Note: the PDK is modified. The flow below ran on IHP SG13G2 with a modified .lib file, in which the cells' delays, pin capacitances and power were randomly rescaled. The results are therefore not those of the original IHP SG13G2. The other PDK files (.lef, .gds, wire RC) are unchanged.

`config.mk`:
```
export PLATFORM = ihp-sg13g2
export DESIGN_NAME = blinky_sim_echo
export DESIGN_NICKNAME = d
export VERILOG_FILES = /design/src/rtl/blinky_sim_pkg.sv /design/src/rtl/uart_rx.sv /design/src/rtl/uart_tx.sv /design/src/rtl/blinky_sim_echo.sv
export SDC_FILE = /design/constraint.sdc
export NUM_CORES = 1
export LEC_CHECK = 0
export ABC_CLOCK_PERIOD_IN_PS = 2800
export BUFFER_PORTS_ARGS = -buffer_cell sg13g2_buf_2
export CAP_MARGIN = 20
export CELL_PAD_IN_SITES_DETAIL_PLACEMENT = 1
export CELL_PAD_IN_SITES_GLOBAL_PLACEMENT = 2
export CORE_MARGIN = 25
export CORE_UTILIZATION = 43
export DETAILED_ROUTE_END_ITERATION = 7
export GPL_ROUTABILITY_DRIVEN = 1
export GPL_TIMING_DRIVEN = 0
export LIB_FILES = /design/modified/sg13g2_stdcell_typ_1p20V_25C.lib
export MAX_ROUTING_LAYER = Metal4
export PLACE_DENSITY = 0.87
export SLEW_MARGIN = 15
export SYNTH_ARGS = -nofsm -noshare
export SYNTH_HDL_FRONTEND = slang
export SYNTH_SLANG_ARGS = --single-unit
```
`constraint.sdc`:
```
create_clock -name clk_i -period 2.8 [get_ports clk_i]
set_input_delay 0 -clock clk_i [delete_from_list [all_inputs] [get_ports clk_i]]
set_output_delay 0 -clock clk_i [all_outputs]
set_load 0.03 [all_outputs]
```
`src/rtl/blinky_sim_pkg.sv`:
```
// Shared constants and state type for the UART echo top and its rx/tx engines.
// Latency: n/a (types and constants only).
// Backpressure: n/a.
package blinky_sim_pkg;

    // 32.256 MHz / 115200 baud
    localparam int DEFAULT_CLKS_PER_BIT = 280;

    typedef enum logic [1:0] {
        IDLE  = 2'd0,
        START = 2'd1,
        DATA  = 2'd2,
        STOP  = 2'd3
    } uart_state_t;

endpackage

```
`src/rtl/uart_rx.sv`:
```
// 8N1 UART receiver: 2-flop synchronizer, mid-bit sampling, one-cycle rx_valid_o pulse.
// Latency: rx_valid_o about 9.5 bit times plus 2 sync cycles after the start edge.
// Backpressure: none; the byte is presented for one cycle only, and framing errors are dropped.
module uart_rx
    import blinky_sim_pkg::*;
#(
    parameter int CLKS_PER_BIT = DEFAULT_CLKS_PER_BIT
) (
    input  logic       clk_i,
    input  logic       rst_i,
    input  logic       rx_i,
    output logic       rx_valid_o,
    output logic [7:0] rx_data_o
);

    localparam logic [15:0] HALF_M1 = 16'(CLKS_PER_BIT / 2 - 1);
    localparam logic [15:0] FULL_M1 = 16'(CLKS_PER_BIT - 1);

    logic [1:0]  sync_q;
    logic        rxs;
    uart_state_t state_q, state_d;
    logic [15:0] cnt_q, cnt_d;
    logic [2:0]  bit_q, bit_d;
    logic [7:0]  shift_q, shift_d;
    logic [7:0]  data_q, data_d;
    logic        valid_q, valid_d;
    logic        ferr_q, ferr_d;

    assign rxs = sync_q[1];

    // Synchronizer, preset to line-idle so reset never looks like a start bit
    always_ff @(posedge clk_i or posedge rst_i) begin
        if (rst_i) sync_q <= 2'b11;
        else       sync_q <= {sync_q[0], rx_i};
    end

    // Frame sequencing; ferr_q parks the FSM in STOP until the line goes high again
    always_comb begin
        state_d = state_q;
        cnt_d   = cnt_q;
        bit_d   = bit_q;
        shift_d = shift_q;
        data_d  = data_q;
        valid_d = 1'b0;
        ferr_d  = ferr_q;
        case (state_q)
            IDLE: begin
                ferr_d = 1'b0;
                if (!rxs) begin
                    state_d = START;
                    cnt_d   = '0;
                end
            end
            START: begin
                if (cnt_q == HALF_M1) begin
                    cnt_d   = '0;
                    bit_d   = '0;
                    state_d = rxs ? IDLE : DATA;
                end else begin
                    cnt_d = cnt_q + 16'd1;
                end
            end
            DATA: begin
                if (cnt_q == FULL_M1) begin
                    cnt_d   = '0;
                    shift_d = {rxs, shift_q[7:1]};
                    if (bit_q == 3'd7) state_d = STOP;
                    else               bit_d   = bit_q + 3'd1;
                end else begin
                    cnt_d = cnt_q + 16'd1;
                end
            end
            STOP: begin
                if (ferr_q) begin
                    if (rxs) state_d = IDLE;
                end else if (cnt_q == FULL_M1) begin
                    cnt_d = '0;
                    if (rxs) begin
                        valid_d = 1'b1;
                        data_d  = shift_q;
                        state_d = IDLE;
                    end else begin
                        ferr_d = 1'b1;
                    end
                end else begin
                    cnt_d = cnt_q + 16'd1;
                end
            end
            default: state_d = IDLE;
        endcase
    end

    // Receiver state registers
    always_ff @(posedge clk_i or posedge rst_i) begin
        if (rst_i) begin
            state_q <= IDLE;
            cnt_q   <= '0;
            bit_q   <= '0;
            shift_q <= '0;
            data_q  <= '0;
            valid_q <= 1'b0;
            ferr_q  <= 1'b0;
        end else begin
            state_q <= state_d;
            cnt_q   <= cnt_d;
            bit_q   <= bit_d;
            shift_q <= shift_d;
            data_q  <= data_d;
            valid_q <= valid_d;
            ferr_q  <= ferr_d;
        end
    end

    assign rx_valid_o = valid_q;
    assign rx_data_o  = data_q;

endmodule

```
`src/rtl/uart_tx.sv`:
```
// 8N1 UART transmitter with a flopped, glitch-free tx_o.
// Latency: start bit appears on tx_o the cycle after a tx_valid_i/tx_ready_o handshake.
// Backpressure: tx_ready_o high when idle and in the last stop-bit cycle, allowing gapless frames.
module uart_tx
    import blinky_sim_pkg::*;
#(
    parameter int CLKS_PER_BIT = DEFAULT_CLKS_PER_BIT
) (
    input  logic       clk_i,
    input  logic       rst_i,
    input  logic       tx_valid_i,
    input  logic [7:0] tx_data_i,
    output logic       tx_ready_o,
    output logic       tx_o
);

    localparam logic [15:0] FULL_M1 = 16'(CLKS_PER_BIT - 1);

    uart_state_t state_q, state_d;
    logic [15:0] cnt_q, cnt_d;
    logic [2:0]  bit_q, bit_d;
    logic [7:0]  shift_q, shift_d;
    logic        tx_q, tx_d;
    logic        take;

    assign tx_ready_o = (state_q == IDLE) || ((state_q == STOP) && (cnt_q == FULL_M1));
    assign take       = tx_valid_i && tx_ready_o;

    // Next line level is computed with the next state so tx_o comes straight from a flop
    always_comb begin
        state_d = state_q;
        cnt_d   = cnt_q;
        bit_d   = bit_q;
        shift_d = shift_q;
        tx_d    = tx_q;
        case (state_q)
            IDLE: begin
                tx_d = 1'b1;
                if (take) begin
                    state_d = START;
                    cnt_d   = '0;
                    shift_d = tx_data_i;
                    tx_d    = 1'b0;
                end
            end
            START: begin
                if (cnt_q == FULL_M1) begin
                    state_d = DATA;
                    cnt_d   = '0;
                    bit_d   = '0;
                    tx_d    = shift_q[0];
                end else begin
                    cnt_d = cnt_q + 16'd1;
                end
            end
            DATA: begin
                if (cnt_q == FULL_M1) begin
                    cnt_d = '0;
                    if (bit_q == 3'd7) begin
                        state_d = STOP;
                        tx_d    = 1'b1;
                    end else begin
                        bit_d   = bit_q + 3'd1;
                        shift_d = {1'b0, shift_q[7:1]};
                        tx_d    = shift_q[1];
                    end
                end else begin
                    cnt_d = cnt_q + 16'd1;
                end
            end
            STOP: begin
                if (cnt_q == FULL_M1) begin
                    cnt_d = '0;
                    if (take) begin
                        state_d = START;
                        shift_d = tx_data_i;
                        tx_d    = 1'b0;
                    end else begin
                        state_d = IDLE;
                        tx_d    = 1'b1;
                    end
                end else begin
                    cnt_d = cnt_q + 16'd1;
                end
            end
            default: begin
                state_d = IDLE;
                tx_d    = 1'b1;
            end
        endcase
    end

    // Transmitter state registers; line presets high so reset releases it immediately
    always_ff @(posedge clk_i or posedge rst_i) begin
        if (rst_i) begin
            state_q <= IDLE;
            cnt_q   <= '0;
            bit_q   <= '0;
            shift_q <= '0;
            tx_q    <= 1'b1;
        end else begin
            state_q <= state_d;
            cnt_q   <= cnt_d;
            bit_q   <= bit_d;
            shift_q <= shift_d;
            tx_q    <= tx_d;
        end
    end

    assign tx_o = tx_q;

endmodule

```
`src/rtl/blinky_sim_echo.sv`:
```
// UART echo top: rx engine -> one-byte holding register -> tx engine.
// Latency: tx start bit 2 cycles after rx_valid (hold load, then tx launch).
// Backpressure: a byte arriving while the holding register stays full is dropped.
module blinky_sim_echo
    import blinky_sim_pkg::*;
#(
    parameter int CLKS_PER_BIT = DEFAULT_CLKS_PER_BIT,
    parameter int DATA_BITS    = 8
) (
    input  logic clk_i,
    input  logic rst_i,
    input  logic rx_i,
    output logic tx_o
);

    logic                 rx_valid;
    logic [DATA_BITS-1:0] rx_data;
    logic                 tx_ready;
    logic                 take;
    logic                 load;
    logic                 hold_full_q, hold_full_d;
    logic [DATA_BITS-1:0] hold_dat_q, hold_dat_d;

    uart_rx #(.CLKS_PER_BIT(CLKS_PER_BIT)) u_rx (
        .clk_i      (clk_i),
        .rst_i      (rst_i),
        .rx_i       (rx_i),
        .rx_valid_o (rx_valid),
        .rx_data_o  (rx_data)
    );

    uart_tx #(.CLKS_PER_BIT(CLKS_PER_BIT)) u_tx (
        .clk_i      (clk_i),
        .rst_i      (rst_i),
        .tx_valid_i (hold_full_q),
        .tx_data_i  (hold_dat_q),
        .tx_ready_o (tx_ready),
        .tx_o       (tx_o)
    );

    assign take = hold_full_q && tx_ready;
    // A byte vacating in the same cycle frees the slot, so the new byte lands and wins
    assign load = rx_valid && (!hold_full_q || take);

    // Holding register occupancy and data
    always_comb begin
        hold_full_d = load || (hold_full_q && !take);
        hold_dat_d  = load ? rx_data : hold_dat_q;
    end

    // Holding register flops
    always_ff @(posedge clk_i or posedge rst_i) begin
        if (rst_i) begin
            hold_full_q <= 1'b0;
            hold_dat_q  <= '0;
        end else begin
            hold_full_q <= hold_full_d;
            hold_dat_q  <= hold_dat_d;
        end
    end

endmodule

```
`ihp-sg13g2_excerpts/config.mk`:
```
# Some lines of ihp-sg13g2/config.mk
# The design's config.mk overrides what is set with ?=.
export DONT_USE_CELLS += \
sg13g2_lgcp_1 \
sg13g2_sighold \
sg13g2_slgcp_1 \
sg13g2_dfrbp_2
export IO_PLACER_V ?= Metal2
export IO_PLACER_H ?= Metal3
export CORE_MARGIN ?= 17.5
export PLACE_DENSITY ?= 0.65
export MIN_ROUTING_LAYER    ?= Metal2
export MAX_ROUTING_LAYER    ?= Metal5
```
`ihp-sg13g2_excerpts/tech.lef`:
```
# Some lines of ihp-sg13g2/lef/sg13g2_tech.lef
LAYER Metal1
  TYPE ROUTING ;
  DIRECTION HORIZONTAL ;
  PITCH 0.42 ;
  WIDTH 0.16 ;
END Metal1
LAYER Metal2
  TYPE ROUTING ;
  DIRECTION VERTICAL ;
  PITCH 0.48 ;
  WIDTH 0.20 ;
END Metal2
LAYER Metal3
  TYPE ROUTING ;
  DIRECTION HORIZONTAL ;
  PITCH 0.42 ;
  WIDTH 0.20 ;
END Metal3
LAYER Metal4
  TYPE ROUTING ;
  DIRECTION VERTICAL ;
  PITCH 0.48 ;
  WIDTH 0.20 ;
END Metal4
LAYER Metal5
  TYPE ROUTING ;
  DIRECTION HORIZONTAL ;
  PITCH 0.42 ;
  WIDTH 0.20 ;
END Metal5
# Some lines of ihp-sg13g2/lef/sg13g2_stdcell.lef
SITE CoreSite
  CLASS CORE ;
  SIZE 0.48 BY 3.78 ;
END CoreSite
```
`ihp-sg13g2_excerpts/setRC.tcl`:
```
# Some lines of ihp-sg13g2/setRC.tcl
# kohm/um and pF/um, for estimates until the routed wires are extracted.
set_layer_rc -layer Metal2 -resistance 2.53519E-03 -capacitance 1.69121E-04
set_layer_rc -layer Metal3 -resistance 1.54329E-03 -capacitance 1.82832E-04
set_layer_rc -layer Metal4 -resistance 6.31424E-04 -capacitance 1.66454E-04
set_layer_rc -layer Metal5 -resistance 6.84051E-04 -capacitance 8.57431E-05
set_wire_rc -signal -resistance 2.07259E-03 -capacitance 1.73072E-04
set_wire_rc -clock -resistance 2.48603E-03 -capacitance 1.44812E-04
```
`ihp-sg13g2_excerpts/modified/cells.lib`:
```
/* modified .lib: these are not the original PDK's values */
/* An excerpt, not the whole library; the values are the modified ones that the flow read. It holds,
   for a selection of cell families, the type with the most instances after synthesis of run 1. Some
   cells of the worst setup path after layout of run 1 are included. Delay tables are given for some
   arcs of that path, cut to the rows and columns near its slews and loads. Of an arc's conditions,
   only those that set its delay on the path are kept. Further tables are examples, with their first
   few index points only. Everything else is left out. */
/* /design/modified/sg13g2_stdcell_typ_1p20V_25C.lib (modified) */
library (sg13g2_stdcell_typ_1p20V_25C) {
  delay_model : table_lookup;
  capacitive_load_unit (1,pf);
  leakage_power_unit : "1pW";
  time_unit : "1ns";
  voltage_unit : "1V";
  nom_voltage : 1.2;
  power_lut_template (POWER_7x7ds1) {
    variable_1 : input_transition_time;
    variable_2 : total_output_net_capacitance;
  }
  lu_table_template (TIMING_DELAY_7x7ds1) {
    variable_1 : input_net_transition;
    variable_2 : total_output_net_capacitance;
  }
  power_lut_template (passive_POWER_7x1ds1) {
    variable_1 : input_transition_time;
  }
  cell (sg13g2_a21oi_1) {
    area : 9.072;
    cell_leakage_power : 202.624;
    pin (Y) {
      direction : "output";
      function : "!((A1*A2)+B1)";
      max_capacitance : 0.3;
      timing () {
        related_pin : "A1";
        timing_sense : negative_unate;
        timing_type : combinational;
        cell_rise (TIMING_DELAY_7x7ds1) {
          index_1 ("0.0186, 0.0966, 0.174");
          index_2 ("0.001, 0.0234, 0.039");
          values ( \
            "0.0455029, 0.173342, 0.260674", \
            "0.0704684, 0.204827, 0.29257", \
            "0.0841345, 0.231298, 0.320158" \
          );
        }
      }
    }
    pin (A1) {
      direction : "input";
      capacitance : 0.00403865;
    }
    pin (A2) {
      direction : "input";
      capacitance : 0.00408632;
    }
    pin (B1) {
      direction : "input";
      capacitance : 0.00385691;
    }
  }
  cell (sg13g2_and2_1) {
    area : 9.072;
    cell_leakage_power : 140.362;
    pin (X) {
      direction : "output";
      function : "(A*B)";
      max_capacitance : 0.3;
      timing () {
        related_pin : "A";
        timing_sense : positive_unate;
        timing_type : combinational;
        cell_rise (TIMING_DELAY_7x7ds1) {
          index_1 ("0.174, 0.3294, 0.6408");
          index_2 ("0.001, 0.0234, 0.039");
          values ( \
            "0.17224, 0.273881, 0.337029", \
            "0.215231, 0.321072, 0.383868", \
            "0.272556, 0.388855, 0.451498" \
          );
        }
      }
    }
    pin (A) {
      direction : "input";
      capacitance : 0.00335618;
    }
    pin (B) {
      direction : "input";
      capacitance : 0.00334768;
    }
  }
  cell (sg13g2_buf_1) {
    area : 7.2576;
    cell_leakage_power : 110.317;
    pin (X) {
      direction : "output";
      function : "A";
      max_capacitance : 0.3;
      timing () {
        related_pin : "A";
        timing_sense : positive_unate;
        timing_type : combinational;
        cell_fall (TIMING_DELAY_7x7ds1) {
          index_1 ("0.0186, 0.0966");
          index_2 ("0.039, 0.0648");
          values ( \
            "0.227011, 0.318267", \
            "0.281565, 0.372895" \
          );
        }
      }
    }
    pin (A) {
      direction : "input";
      capacitance : 0.00244446;
    }
  }
  cell (sg13g2_dfrbpq_1) {
    area : 48.9888;
    cell_leakage_power : 525.831;
    pin (Q) {
      direction : "output";
      function : "IQ";
      max_capacitance : 0.3;
      timing () {
        related_pin : "CLK";
        timing_sense : non_unate;
        timing_type : rising_edge;
        cell_fall (TIMING_DELAY_7x7ds1) {
          index_1 ("0.0186, 0.0966");
          index_2 ("0.0234, 0.039");
          values ( \
            "0.319951, 0.372908", \
            "0.377685, 0.430853" \
          );
        }
      }
    }
    pin (CLK) {
      direction : "input";
      capacitance : 0.00276968;
      internal_power () {
        rise_power (passive_POWER_7x1ds1) {
          index_1 ("0.0186, 0.0966, 0.174");
          values ( \
            "0.0173435, 0.016737, 0.0167784" \
          );
        }
      }
    }
    pin (D) {
      direction : "input";
      capacitance : 0.00141962;
    }
    pin (RESET_B) {
      direction : "input";
      capacitance : 0.00508666;
    }
    ff (IQ,IQN) {
      clear : "RESET_B'";
      clocked_on : "CLK";
      next_state : "D";
    }
  }
  cell (sg13g2_inv_1) {
    area : 5.4432;
    cell_leakage_power : 73.0837;
    pin (Y) {
      direction : "output";
      function : "!(A)";
      max_capacitance : 0.3;
      timing () {
        related_pin : "A";
        timing_sense : negative_unate;
        timing_type : combinational;
        cell_rise (TIMING_DELAY_7x7ds1) {
          index_1 ("0.0186, 0.0966");
          index_2 ("0.001, 0.0234, 0.039");
          values ( \
            "0.0259115, 0.10697, 0.161453", \
            "0.0501901, 0.160498, 0.217151" \
          );
        }
      }
    }
    pin (A) {
      direction : "input";
      capacitance : 0.00378503;
    }
  }
  cell (sg13g2_mux2_1) {
    area : 18.144;
    cell_leakage_power : 344.875;
    pin (X) {
      direction : "output";
      function : "(!S*A0)+(S*A1)";
      max_capacitance : 0.3;
      timing () {
        related_pin : "S";
        timing_sense : negative_unate;
        timing_type : combinational;
        when : "(A0 * !A1)";
        cell_rise (TIMING_DELAY_7x7ds1) {
          index_1 ("0.0966, 0.174, 0.3294");
          index_2 ("0.001, 0.0234");
          values ( \
            "0.154818, 0.226937", \
            "0.176356, 0.248449", \
            "0.206927, 0.279086" \
          );
        }
      }
      internal_power () {
        related_pin : "S";
        rise_power (POWER_7x7ds1) {
          index_1 ("0.0186, 0.0966, 0.174");
          index_2 ("0.001, 0.0234, 0.039");
          values ( \
            "0.0174274, 0.0181582, 0.018211", \
            "0.017252, 0.0179457, 0.0180578", \
            "0.0171921, 0.0177499, 0.0178682" \
          );
        }
      }
    }
    pin (A0) {
      direction : "input";
      capacitance : 0.00336447;
    }
    pin (A1) {
      direction : "input";
      capacitance : 0.00349038;
    }
    pin (S) {
      direction : "input";
      capacitance : 0.00611088;
    }
  }
  cell (sg13g2_nand2_1) {
    area : 7.2576;
    cell_leakage_power : 158.429;
    pin (Y) {
      direction : "output";
      function : "!(A*B)";
      max_capacitance : 0.3;
    }
    pin (A) {
      direction : "input";
      capacitance : 0.00294365;
    }
    pin (B) {
      direction : "input";
      capacitance : 0.00303768;
    }
  }
  cell (sg13g2_nand3b_1) {
    area : 12.7008;
    pin (Y) {
      direction : "output";
      function : "!(!A_N*B*C)";
      max_capacitance : 0.3;
      timing () {
        related_pin : "C";
        timing_sense : negative_unate;
        timing_type : combinational;
        cell_fall (TIMING_DELAY_7x7ds1) {
          index_1 ("0.0186, 0.0966");
          index_2 ("0.001, 0.0234");
          values ( \
            "0.0795098, 0.259131", \
            "0.112493, 0.299575" \
          );
        }
      }
    }
    pin (A_N) {
      direction : "input";
      capacitance : 0.00226701;
    }
    pin (B) {
      direction : "input";
      capacitance : 0.00303255;
    }
    pin (C) {
      direction : "input";
      capacitance : 0.00304964;
    }
  }
  cell (sg13g2_nor2_1) {
    area : 7.2576;
    cell_leakage_power : 91.2159;
    pin (Y) {
      direction : "output";
      function : "!(A+B)";
      max_capacitance : 0.3;
    }
    pin (A) {
      direction : "input";
      capacitance : 0.00316231;
    }
    pin (B) {
      direction : "input";
      capacitance : 0.00303582;
    }
  }
  cell (sg13g2_nor4_2) {
    area : 21.7728;
    pin (Y) {
      direction : "output";
      function : "!(A+B+C+D)";
      max_capacitance : 0.6;
      timing () {
        related_pin : "D";
        timing_sense : negative_unate;
        timing_type : combinational;
        cell_rise (TIMING_DELAY_7x7ds1) {
          index_1 ("0.0186, 0.0966");
          index_2 ("0.001, 0.0468");
          values ( \
            "0.0635112, 0.346712", \
            "0.0882679, 0.372842" \
          );
        }
      }
    }
    pin (A) {
      direction : "input";
      capacitance : 0.00598924;
    }
    pin (B) {
      direction : "input";
      capacitance : 0.00594585;
    }
    pin (C) {
      direction : "input";
      capacitance : 0.00589894;
    }
    pin (D) {
      direction : "input";
      capacitance : 0.00575533;
    }
  }
  cell (sg13g2_o21ai_1) {
    area : 9.072;
    cell_leakage_power : 170.964;
    pin (Y) {
      direction : "output";
      function : "!((A1+A2)*B1)";
      max_capacitance : 0.3;
      timing () {
        related_pin : "A1";
        timing_sense : negative_unate;
        timing_type : combinational;
        cell_rise (TIMING_DELAY_7x7ds1) {
          index_1 ("0.0186, 0.0966");
          index_2 ("0.001, 0.0234");
          values ( \
            "0.110957, 0.371221", \
            "0.158278, 0.425013" \
          );
        }
      }
      internal_power () {
        related_pin : "B1";
        rise_power (POWER_7x7ds1) {
          index_1 ("0.0186, 0.0966, 0.174");
          index_2 ("0.001, 0.0234");
          values ( \
            "0.00203685, 0.00265452", \
            "0.00185239, 0.00237064", \
            "0.00203072, 0.00219666" \
          );
        }
      }
    }
    pin (A1) {
      direction : "input";
      capacitance : 0.00343898;
    }
    pin (A2) {
      direction : "input";
      capacitance : 0.00340741;
    }
    pin (B1) {
      direction : "input";
      capacitance : 0.00327382;
    }
  }
  cell (sg13g2_or2_1) {
    area : 9.072;
    cell_leakage_power : 145.917;
    pin (X) {
      direction : "output";
      function : "(A+B)";
      max_capacitance : 0.3;
    }
    pin (A) {
      direction : "input";
      capacitance : 0.00246875;
    }
    pin (B) {
      direction : "input";
      capacitance : 0.00229712;
    }
  }
  cell (sg13g2_or4_1) {
    area : 14.5152;
    pin (X) {
      direction : "output";
      function : "(A+B+C+D)";
      max_capacitance : 0.3;
      timing () {
        related_pin : "A";
        timing_sense : positive_unate;
        timing_type : combinational;
        cell_fall (TIMING_DELAY_7x7ds1) {
          index_1 ("0.0966, 0.174, 0.3294");
          index_2 ("0.001, 0.0234");
          values ( \
            "0.342141, 0.482124", \
            "0.372552, 0.513543", \
            "0.417917, 0.562375" \
          );
        }
      }
    }
    pin (A) {
      direction : "input";
      capacitance : 0.00258785;
    }
    pin (B) {
      direction : "input";
      capacitance : 0.00249715;
    }
    pin (C) {
      direction : "input";
      capacitance : 0.00246439;
    }
    pin (D) {
      direction : "input";
      capacitance : 0.00238229;
    }
  }
  cell (sg13g2_xnor2_1) {
    area : 14.5152;
    cell_leakage_power : 321.366;
    pin (Y) {
      direction : "output";
      function : "!(A^B)";
      max_capacitance : 0.3;
      timing () {
        related_pin : "A";
        timing_sense : non_unate;
        timing_type : combinational;
        cell_rise (TIMING_DELAY_7x7ds1) {
          index_1 ("0.0186, 0.0966, 0.174");
          index_2 ("0.001, 0.0234, 0.039");
          values ( \
            "0.0919294, 0.315041, 0.467026", \
            "0.138475, 0.369405, 0.522006", \
            "0.16739, 0.41636, 0.570279" \
          );
        }
      }
    }
    pin (A) {
      direction : "input";
      capacitance : 0.00725211;
    }
    pin (B) {
      direction : "input";
      capacitance : 0.00656392;
    }
  }
}
```
Results with the modified .lib:
# Cells and area after synthesis of run 1, for the excerpt's cell types
# synth_cells_by_type
cell_type	count	total_area_um2
dfrbpq_1	80	3919.1
o21ai_1	50	453.6
mux2_1	40	725.8
nand2_1	31	225.0
nor2_1	30	217.7
inv_1	27	147.0
a21oi_1	21	190.5
buf_1	15	108.9
and2_1	11	99.8
xnor2_1	7	101.6
nand3b_1	7	88.9
or2_1	6	54.4
or4_1	4	58.1
nor4_2	2	43.5
types not in the excerpt (16)	93	979.5
all cells	424	7413.4

# Cell delays on the worst setup path of the routed design of run 1
# Extracted parasitics: loads include the wires, and delays are computed at the effective capacitance, not at the whole load.
# layout_path_start
kind	register -> register
launch_clock_arrival_ns	0.5897
# layout_arcs
cell_type	arc	edge_in_out	wire_delay_in_ns	input_transition_ns	output_load_pF	cell_delay_ns	out_arrival_ns
dfrbpq_1	CLK->Q	rise->fall	0.0000	0.0649	0.0280	0.3695	0.9592
or4_1	A->X	fall->fall	0.0005	0.1397	0.0088	0.4079	1.3676
nor4_2	D->Y	fall->rise	0.0001	0.0951	0.0448	0.3590	1.7266
and2_1	A->X	rise->rise	0.0012	0.4279	0.0098	0.2764	2.0043
buf_8	A->X	rise->rise	0.0000	0.0889	0.0314	0.1621	2.1664
nand3b_1	C->Y	rise->fall	0.0001	0.0497	0.0069	0.1409	2.3074
buf_4	A->X	fall->fall	0.0001	0.1238	0.0099	0.1827	2.4902
buf_1	A->X	fall->fall	0.0001	0.0423	0.0592	0.3143	2.8046
mux2_1	S->X	fall->rise	0.0012	0.2976	0.0066	0.2186	3.0243
# layout_capture
t_arrival_ns	3.0244
t_required_ns	3.2066
slack_ns	0.1822

Results with the modified .lib:
==> impl_results.md, run 1 <==
- Status: finished, violations left
- Violated checks: fanout limit
- Ranking of synthesized cells by area: dfrbpq_1 53%, mux2_1 9.8%, o21ai_1 6.1%, nand2_1 3.0%, nor2_1 2.9%
- Register area share after synthesis: 0.529
- Routability congestion estimate: 0.536
- Leak pwr: 742 nW
- Final Max Slew Viols: 0
- Post-Syn Area per Cell: 17.5 µm²
- Ant diodes: 0
- Final Instance Count excl. Fillers: 474
- Grt ovf: 0
- Clock root cell: buf_4
- Yosys warning count: 1
- Tapcell count: 0
- Reg2reg start: u_rx.cnt_q[10]
- Minimum clock period: 2.62 ns
- Die Y: 181 µm
- Mux cell area share after synthesis: 0.0979
- HP Start: rx_i
- Final period util: 0.935
- PwrDens: 432 nW/µm²
- Fmax: 0.382 GHz
- Mapped Nets: 427
- First-pass GRT wire length: 21500 µm
- Area Overhead vs Synth: 8.74%
- Crit path capture type: flip-flop
- CP max FO: 8
- Metal4 WL: 224 µm
- Critical path's top delay family: simple AND/OR/NAND/NOR gates
- Count leader, synth: dfrbpq_1
- Main combinational cell family by area after synthesis: simple AND/OR/NAND/NOR gates
- Drt pass-1 iters: 4
- CTS tree: built
- Simple-Gate Fraction of Synth Area: 0.195
- Final setup TNS: 0 ns
- Setup crit start kind: flip-flop
- Post-CTS sizing: 0
- Worst Max-Slew Pin Slew: 0.540 ns
- Largest net degree at the start of global routing: 17
- Die ar.: 32900 µm²
- CP Buf/Inv Count: 3
- Worst Path Required: 3.21 ns
- Crit path launch: u_rx.cnt_q[10]
- Length of routed wiring on Metal2: 7540 µm
- Placed Instances: 454
- # setup viols final: 0
- Min setup slack post-route: 0.182 ns
- Post-DR wirelength/cell: 27.3 µm
- Starting DRT DRC Count: 176
- Max-fanout violation count: 1
- Mapped Cells: 424
- Compound-Gate Fraction of Synth Area: 0.112
- DR vias: 3164
- Core region area: 16800 µm²
- Fin util: 0.480
- Hold Vio Cnt, Final: 0
- Initial core utilization: 0.442
- Synth top area share: 0.529
- Post-synthesis xor/xnor area fraction: 0.0176
- CTS Sinks: 80
- Clk pin slew, worst setup/hold paths: 0.06 ns
- Die Wd: 181 µm
- Min-Delay Path Class: in -> reg
- Top cells by count, synth: 80 x dfrbpq_1, 50 x o21ai_1, 40 x mux2_1
- Vias in the first global route: 3344
- Clk_skew: 0.00750 ns
- Crit Path Class: reg -> reg
- Cell variety after synth: 30
- Vias/cell: 6.68
- Num rows: 34
- WP data arrival: 3.02 ns
- CP peak stage delay: 0.41 ns
- Htree depth: 4
- DP Worst Slack: 0.203 ns
- Antenna Nets Post-Route: 0
- Slew Limit Headroom: 0.784
- Cells along the critical path: or4_1 -> nor4_2 -> and2_1 -> buf_8 -> nand3b_1 -> buf_4 -> buf_1 -> mux2_1
- Top-Level Pins: 4
- # DRC: 0
- Final HPWL DP: 9600 µm
- Cts bufs inserted: 17
- Max VDD drop: 3.71 mV
- Port-buffer cells: 3
- CP max stage cell: or4_1
- Clk buf depth: 2
- DR WL Metal3: 5180 µm
- Final wirelength: 12900 µm
- Synthesized cell area: 7410 µm²
- GRT Total Usage: 0.0768
- Nets: 479
- Max-Cap Viols: 0
- Initial antenna violation count: 0
- Largest area contributor in the netlist: dfrbpq_1
- Share of cells above drive strength 1: 0.0717
- #FFs+latches synth: 80
- RSZ-0062 raised after global routing: no
- Ys flop type: dfrbpq_1
- Skew-Pair Late Insertion Delay: 0.59 ns
- Final Hold Slack: 0.159 ns
## placed cells by master (no fill, tap or decap)
master / count
buf_4: 2
buf_8: 17
nand4_1: 10
nand2b_1: 3
a221oi_1: 3
nor4_1: 7
o21ai_1: 50
nand2_1: 31
nand3b_1: 7
and2_1: 11
nor2b_1: 6
buf_2: 12
buf_1: 43
xnor2_1: 7
or4_1: 4
nor3_2: 1
nor2_1: 30
and3_1: 4
dfrbpq_1: 80
a22oi_1: 6
xor2_1: 2
a21oi_1: 21
mux2_1: 40
nand3_1: 18
nor4_2: 2
inv_1: 27
dlygate4sd3_1: 1
or2_1: 6
or3_1: 1
a21o_1: 6
nor3_1: 16
## sequential cells by signal (all words and copies together), names as in the netlist, 2 cells and up
register / count
u_rx.bit_q: 3
hold_dat_q: 8
u_rx.rx_data_o: 8
u_tx.state_q: 2
u_tx.cnt_q: 16
u_rx.shift_q: 8
u_rx.sync_q: 2
u_tx.shift_q: 8
u_rx.state_q: 2
u_rx.cnt_q: 16
u_tx.bit_q: 3
## routing by layer
metal | track usage | vias up | part of all wire
Metal1 | - | 1651 | -
Metal2 | 0.151 | 1470 | 0.58
Metal3 | 0.0791 | 43 | 0.40
Metal4 | 0 | 0 | 0.017
Metal5 | - | - | 0
## logic make-up (layout without fill, tap and decap cells)
logic type	count (synthesis)	count (layout)
flops	80	80
buf+inv	52	102
simple gates	157	157
compound gates	86	86
mux	40	40
xor+xnor	9	9
## through the flow
step | area, µm² | power (mW)
6_report | 8060 | 3.48
4_1_cts | 8050 | 3.50
2_1_floorplan | 7410 | 2.69
3_5_place_dp | 7640 | 2.72
5_1_grt | 8060 | 3.57
3_3_place_gp | 7440 | 2.72
## power by group
| part | internal, mW | switching, mW | total [mW] |
|---|---|---|---|
| Combinational | 0.0694 | 0.0798 | 0.149 |
| Clock | 0.511 | 0.293 | 0.804 |
| Sequential | 2.49 | 0.0321 | 2.53 |
| Total | 3.07 | 0.405 | 3.48 |
## path summary, 6_finish.rpt
kind,cells past startpoint,to,slack (ns)
min in group asynchronous,4,u_rx.bit_q[0],0.32
max reg2reg,8,u_rx.rx_data_o[1],0.18
max,8,u_rx.rx_data_o[1],0.18
min reg2reg,0,u_rx.sync_q[1],0.32
min,3,u_rx.sync_q[0],0.16
max in group asynchronous,6,hold_dat_q[3],1.45
## repair_timing
action,4_1_cts,5_1_grt
setup buffers,0,2
endpoints found under the hold margin,1,0
setup endpoints to repair,0,7
hold buffers,1,0
## tightest hold or removal path, delay by kind of cell
family,cells,cell delay (ns)
buffers and inverters,3,0.72
## final cells by class
type / count / area (µm²)
Inverter: 27 / 147
Multi-Input combinational cell: 292 / 3130
Timing Repair Buffer: 33 / 256
Fill cell: 1128 / 8720
Sequential cell: 80 / 3920
Buffer: 25 / 220
Clock buffer: 17 / 392
No activity file was read; power rests on OpenSTA's default activity.
==> run 2, diff against run 1 <==
--- a/config.mk
+++ b/config.mk
@@ -18,6 +18,7 @@
 export LIB_FILES = /design/modified/sg13g2_stdcell_typ_1p20V_25C.lib
 export MAX_ROUTING_LAYER = Metal4
 export PLACE_DENSITY = 0.87
+export REMOVE_ABC_BUFFERS = 1
 export SLEW_MARGIN = 15
 export SYNTH_ARGS = -nofsm -noshare
 export SYNTH_HDL_FRONTEND = slang
Results with the modified .lib:
==> run 2 against run 1 <==
Fmax increased by 3.4%. Combinational power decreased by 11%. Largest power group unchanged. Highest routed layer unchanged. Count of clock-buffer cells in the layout stayed put. Critical path depth unchanged. Largest cell class unchanged. Wire length decreased by 4.6%. Sequential share of layout area is 1.1 points higher. Final cell count shrank 4.4%. Critical path type unchanged. Utilization shrank 1.0 points. The flow still finishes with violations (fanout limit). Global-route usage decreased by 0.19 points. Sequential cell count stayed put.
==> impl_results.md, run 2 (synthesis results as in run 1) <==
- Violated checks: fanout limit
- Nets: 458
- Num rows: 34
- Top flop regs: u_rx.cnt_q x16, u_tx.cnt_q x16
- GRT Total Usage: 0.0749
- Final period util: 0.904
- Comb power frac: 0.038
- Vias in the first global route: 3378
- First-pass GRT wire length: 21100 µm
- Initial antenna violation count: 0
- Top-Level Pins: 4
- CP max FO: 8
- Starting DRT DRC Count: 166
- Clock power share: 0.232
- Antenna Nets Post-Route: 0
- # setup viols final: 0
- Final wirelength: 12300 µm
- NetSw: 0.404 mW
- Clk buf depth: 2
- Clk_skew: 0.00861 ns
- Skew-Pair Late Insertion Delay: 0.60 ns
- Max VDD drop: 2.60 mV
- Max-Cap Viols: 0
- Die Y: 181 µm
- Leak pwr: 758 nW
- Worst Path Required: 3.16 ns
- DR vias: 3096
- Fin util: 0.470
- Minimum clock period: 2.53 ns
- CTS tree: built
- PwrDens: 440 nW/µm²
- Fill count: 1117
- Metal4 WL: 17 µm
- Ant diodes: 0
- DR WL Metal3: 5040 µm
- Final Max Slew Viols: 0
- Slew Limit Headroom: 0.730
- CTS Sinks: 80
- Sequential power share: 0.730
- Design internal power: 3.07 mW
- Clk pin slew, worst setup/hold paths: 0.06 ns
- Share of cells above drive strength 1: 0.0552
- Hold Vio Cnt, Final: 0
- Worst Max-Slew Pin Slew: 0.678 ns
- Min-Delay Path Class: in -> async
- Routability congestion estimate: 0.536
- Clock root cell: buf_4
- Htree depth: 4
- Die ar.: 32900 µm²
- Post-DR wirelength/cell: 27.2 µm
- Vias/cell: 6.83
- Drt pass-1 iters: 4
- Crit path capture type: flip-flop
- Initial core utilization: 0.442
- Length of routed wiring on Metal2: 7290 µm
- Die Wd: 181 µm
- RSZ-0062 raised after global routing: no
- Commonest non-fill, non-tap cell in the layout: dfrbpq_1
- WP data arrival: 2.90 ns
- Largest net degree at the start of global routing: 17
- Final HPWL DP: 9070 µm
- Status: finished, violations left
- Core region area: 16800 µm²
- Fmax: 0.395 GHz
- Setup crit start kind: flip-flop
- Final setup TNS: 0 ns
- # DRC: 0
- Switching Fraction: 0.116
- Max-fanout violation count: 1
- Tapcell count: 0
- Grt ovf: 0
- Area Overhead vs Synth: 6.39%
- Most frequent cells in the layout: 80 x dfrbpq_1, 50 x o21ai_1, 40 x mux2_1
- Crit Path Class: reg -> reg
- Cts bufs inserted: 17
- Port-buffer cells: 3
[run 2: cell count changes in the layout (fill, tap and decap cells not counted), sizes merged]
cell	delta
buf	-21
[run 2: path summary, 6_finish.rpt]
path | startpoint | to | slack [ns] | depth (start not counted)
worst max register to register | u_tx.state_q[0] | u_tx.cnt_q[9] | 0.27 | 8
max in group asynchronous | rst_i | u_rx.rx_data_o[6] | 1.63 | 6
worst min-delay path | rst_i | u_tx.cnt_q[8] | 0.02 | 3
worst max-delay path | u_tx.state_q[0] | u_tx.cnt_q[9] | 0.27 | 8
min in group clk_i | rx_i | u_rx.sync_q[0] | 0.15 | 3
worst min register to register | u_rx.sync_q[0] | u_rx.sync_q[1] | 0.32 | 0
[run 2: cell type report]
type                            instances  area [µm²]  area share
Inverter                               27         147      0.0186
Sequential cell                        80        3920       0.497
Multi-Input combinational cell        292        3130       0.397
Timing Repair Buffer                   37         301      0.0382
Clock buffer                           17         392      0.0497
[run 2: power by group through the flow]
stage / clock, mW / combinational, mW / sequential (mW)
3_3_place_gp: 0 / 0.122 / 2.59
6_report: 0.807 / 0.132 / 2.53
2_1_floorplan: 0 / 0.103 / 2.58
4_1_cts: 0.827 / 0.132 / 2.53
3_5_place_dp: 0 / 0.130 / 2.58
5_1_grt: 0.876 / 0.148 / 2.53
[run 2: repair_timing]
action                                  4_1_cts  5_1_grt
endpoints found under the setup margin        0       11
hold endpoints to repair                      1        0
hold buffers                                  1        0
setup buffers                                 0        1
gates resized for setup                       0        1
[run 2: through the flow]
stage	area, µm²	total power, mW	instances	setup WS [ns]	hold slack (ns)
after floorplan	7190	2.68	399	0.582	0.0745
after global placement	7220	2.71	402	-0.231	0.180
after detailed placement	7450	2.71	434	0.103	0.186
after CTS	7860	3.49	452	0.0859	0.0418
after global routing	7890	3.56	453	0.0421	0.0349
final	7890	3.47	453	0.268	0.0238
[run 2: metal layers]
metal | share of wire | up-vias | global-route usage
Metal3 | 0.41 | 6 | 0.0786
Metal4 | 0.0014 | 0 | 0
Metal5 | 0 | - | -
Metal1 | - | 1615 | -
Metal2 | 0.59 | 1475 | 0.145
[run 2: critical path: stages, from the launching register on]
cell and delay [ns]:
dfrbpq_1 0.33, buf_1 0.28, or2_1 0.25, buf_1 0.22, buf_2 0.28, nor2_1 0.22
buf_1 0.38, o21ai_1 0.21, o21ai_1 0.12
==> run 3, diff against run 2 <==
--- a/config.mk
+++ b/config.mk
@@ -10,6 +10,7 @@
 export CAP_MARGIN = 20
 export CELL_PAD_IN_SITES_DETAIL_PLACEMENT = 1
 export CELL_PAD_IN_SITES_GLOBAL_PLACEMENT = 2
+export CORE_ASPECT_RATIO = 1.2
 export CORE_MARGIN = 25
 export CORE_UTILIZATION = 43
 export DETAILED_ROUTE_END_ITERATION = 7
Results with the modified .lib:
==> run 3 against run 2 <==
The run still ends with fanout limit unresolved. Non-clock buffer count shrank 1. Final area up 4.4%. Die area up 0.17%. Critical endpoint is now u_rx.rx_data_o[4].
==> impl_results.md, run 3 (synthesis results as in run 1) <==
- Cts bufs inserted: 17
- # setup viols final: 0
- Die Wd: 170 µm
- Minimum clock period: 2.55 ns
- CP max stage cell: or4_1
- Post-DR wirelength/cell: 27.7 µm
- Area Overhead vs Synth: 11.1%
- Fmax: 0.392 GHz
- First-pass GRT wire length: 20800 µm
- Htree depth: 4
- Largest net degree at the start of global routing: 17
- Crit Path Class: reg -> reg
- Commonest non-fill, non-tap cell in the layout: dfrbpq_1
- DP Worst Slack: 0.0141 ns
- CP max FO: 8
- Fin util: 0.495
- Nets: 457
- Final Max Slew Viols: 0
- Slew Limit Headroom: 0.731
- DR vias: 3062
- Share of cells above drive strength 1: 0.0553
- Worst R2R Path Depth: 6
- Clk buf depth: 2
- Clock root cell: buf_8
- Routability congestion estimate: 0.563
- Die ar.: 32900 µm²
- Setup crit start kind: flip-flop
- PwrDens: 492 nW/µm²
- CTS Sinks: 80
- Starting DRT DRC Count: 180
- Overall Power: 4.05 mW
- Leak pwr: 732 nW
- Final wirelength: 12500 µm
- Antenna Nets Post-Route: 0
- Critical path depth in cells: 6
- Vias in the first global route: 3255
- Port-buffer cells: 3
- Drt pass-1 iters: 4
- Initial antenna violation count: 0
- CP peak stage delay: 0.41 ns
- Final period util: 0.911
- Final HPWL DP: 9190 µm
- Tapcell count: 0
- Initial core utilization: 0.445
- # DRC: 0
- Max-fanout violation count: 1
- Status: finished, violations left
- WP data arrival: 2.89 ns
- Hold Vio Cnt, Final: 0
- Crit path capture type: flip-flop
- Ant diodes: 0
- Die Y: 194 µm
- Top flop regs: u_rx.cnt_q x16, u_tx.cnt_q x16
- Num rows: 37
- Grt ovf: 0
- Min-Delay Path Class: in -> async
- Worst Path Required: 3.14 ns
- Final setup TNS: 0 ns
- GRT Total Usage: 0.0768
- Violated checks: fanout limit
- Fill count: 1074
- Max VDD drop: 7.08 mV
- Core region area: 16600 µm²
- Vias/cell: 6.77
- Clk pin slew, worst setup/hold paths: 0.05 ns
- Min setup slack post-route: 0.250 ns
- Skew-Pair Late Insertion Delay: 0.52 ns
- Critical path's top delay family: simple AND/OR/NAND/NOR gates
- Max-Cap Viols: 0
- Clk_skew: 0.0121 ns
- CTS tree: built
- Worst Max-Slew Pin Slew: 0.674 ns
- CP Buf/Inv Count: 1
- RSZ-0062 raised after global routing: no
- Most frequent cells in the layout: 80 x dfrbpq_1, 50 x o21ai_1, 40 x mux2_1
- Top-Level Pins: 4
- Cells along the critical path: or4_1 -> nor4_2 -> and2_1 -> nand3b_1 -> buf_2 -> mux2_1
==> run 3: layer usage <==
layer | part of all wire | vias to the layer above | wire [µm] | global-route usage
Metal1 | - | 1605 | - | -
Metal2 | 0.60 | 1423 | 7470 | 0.154
Metal3 | 0.39 | 34 | 4880 | 0.0762
Metal4 | 0.012 | 0 | 154 | 0
Metal5 | 0 | - | 0 | -
==> run 3: area by class of cell <==
cell class / instances / area, µm² / share of cell area
repair buffers: 36 / 294 / 0.0357
flip-flops and latches: 80 / 3920 / 0.476
multi-input cells: 292 / 3130 / 0.380
inverters: 27 / 147 / 0.0178
clock buffers: 17 / 749 / 0.0910
==> run 3: final timing paths <==
kind                                      from                 to  slack, ns
max in group asynchronous                rst_i  u_rx.rx_data_o[4]       1.32
min in group clk_i                        rx_i     u_rx.sync_q[0]       0.25
worst max-delay path            u_rx.cnt_q[10]  u_rx.rx_data_o[4]       0.25
worst min-delay path                     rst_i    u_rx.shift_q[4]       0.15
worst max register to register  u_rx.cnt_q[10]  u_rx.rx_data_o[4]       0.25
worst min register to register  u_rx.sync_q[0]     u_rx.sync_q[1]       0.32
==> run 3: worst register-to-register path: stages (launching register included) <==
cell      delay (ns)
dfrbpq_1        0.37
or4_1           0.41
nor4_2          0.38
and2_1          0.37
nand3b_1        0.31
buf_2           0.34
mux2_1          0.19
==> run 3: repair_timing <==
action,4_1_cts,5_1_grt
pin swaps,1,0
endpoints found under the setup margin,8,3
setup buffers,1,0
hold endpoints to repair,1,0
gates resized for setup,0,1
hold buffers,1,0
==> run 3: where the power goes <==
| group | total, mW | internal (mW) | switching (mW) |
|---|---|---|---|
| Combinational | 0.132 | 0.0619 | 0.0703 |
| Clock | 1.38 | 1.01 | 0.370 |
| Sequential | 2.54 | 2.50 | 0.0377 |
| Total | 4.05 | 3.57 | 0.478 |
==> run 3: metrics by stage <==
| stage | area [µm²] | hold WS (ns) | instances |
|---|---|---|---|
| after floorplan | 7190 | 0.0745 | 399 |
| after global placement | 7220 | 0.177 | 402 |
| after detailed placement | 7450 | 0.195 | 433 |
| after CTS | 8240 | 0.161 | 452 |
| after global routing | 8240 | 0.169 | 452 |
| final | 8240 | 0.151 | 452 |
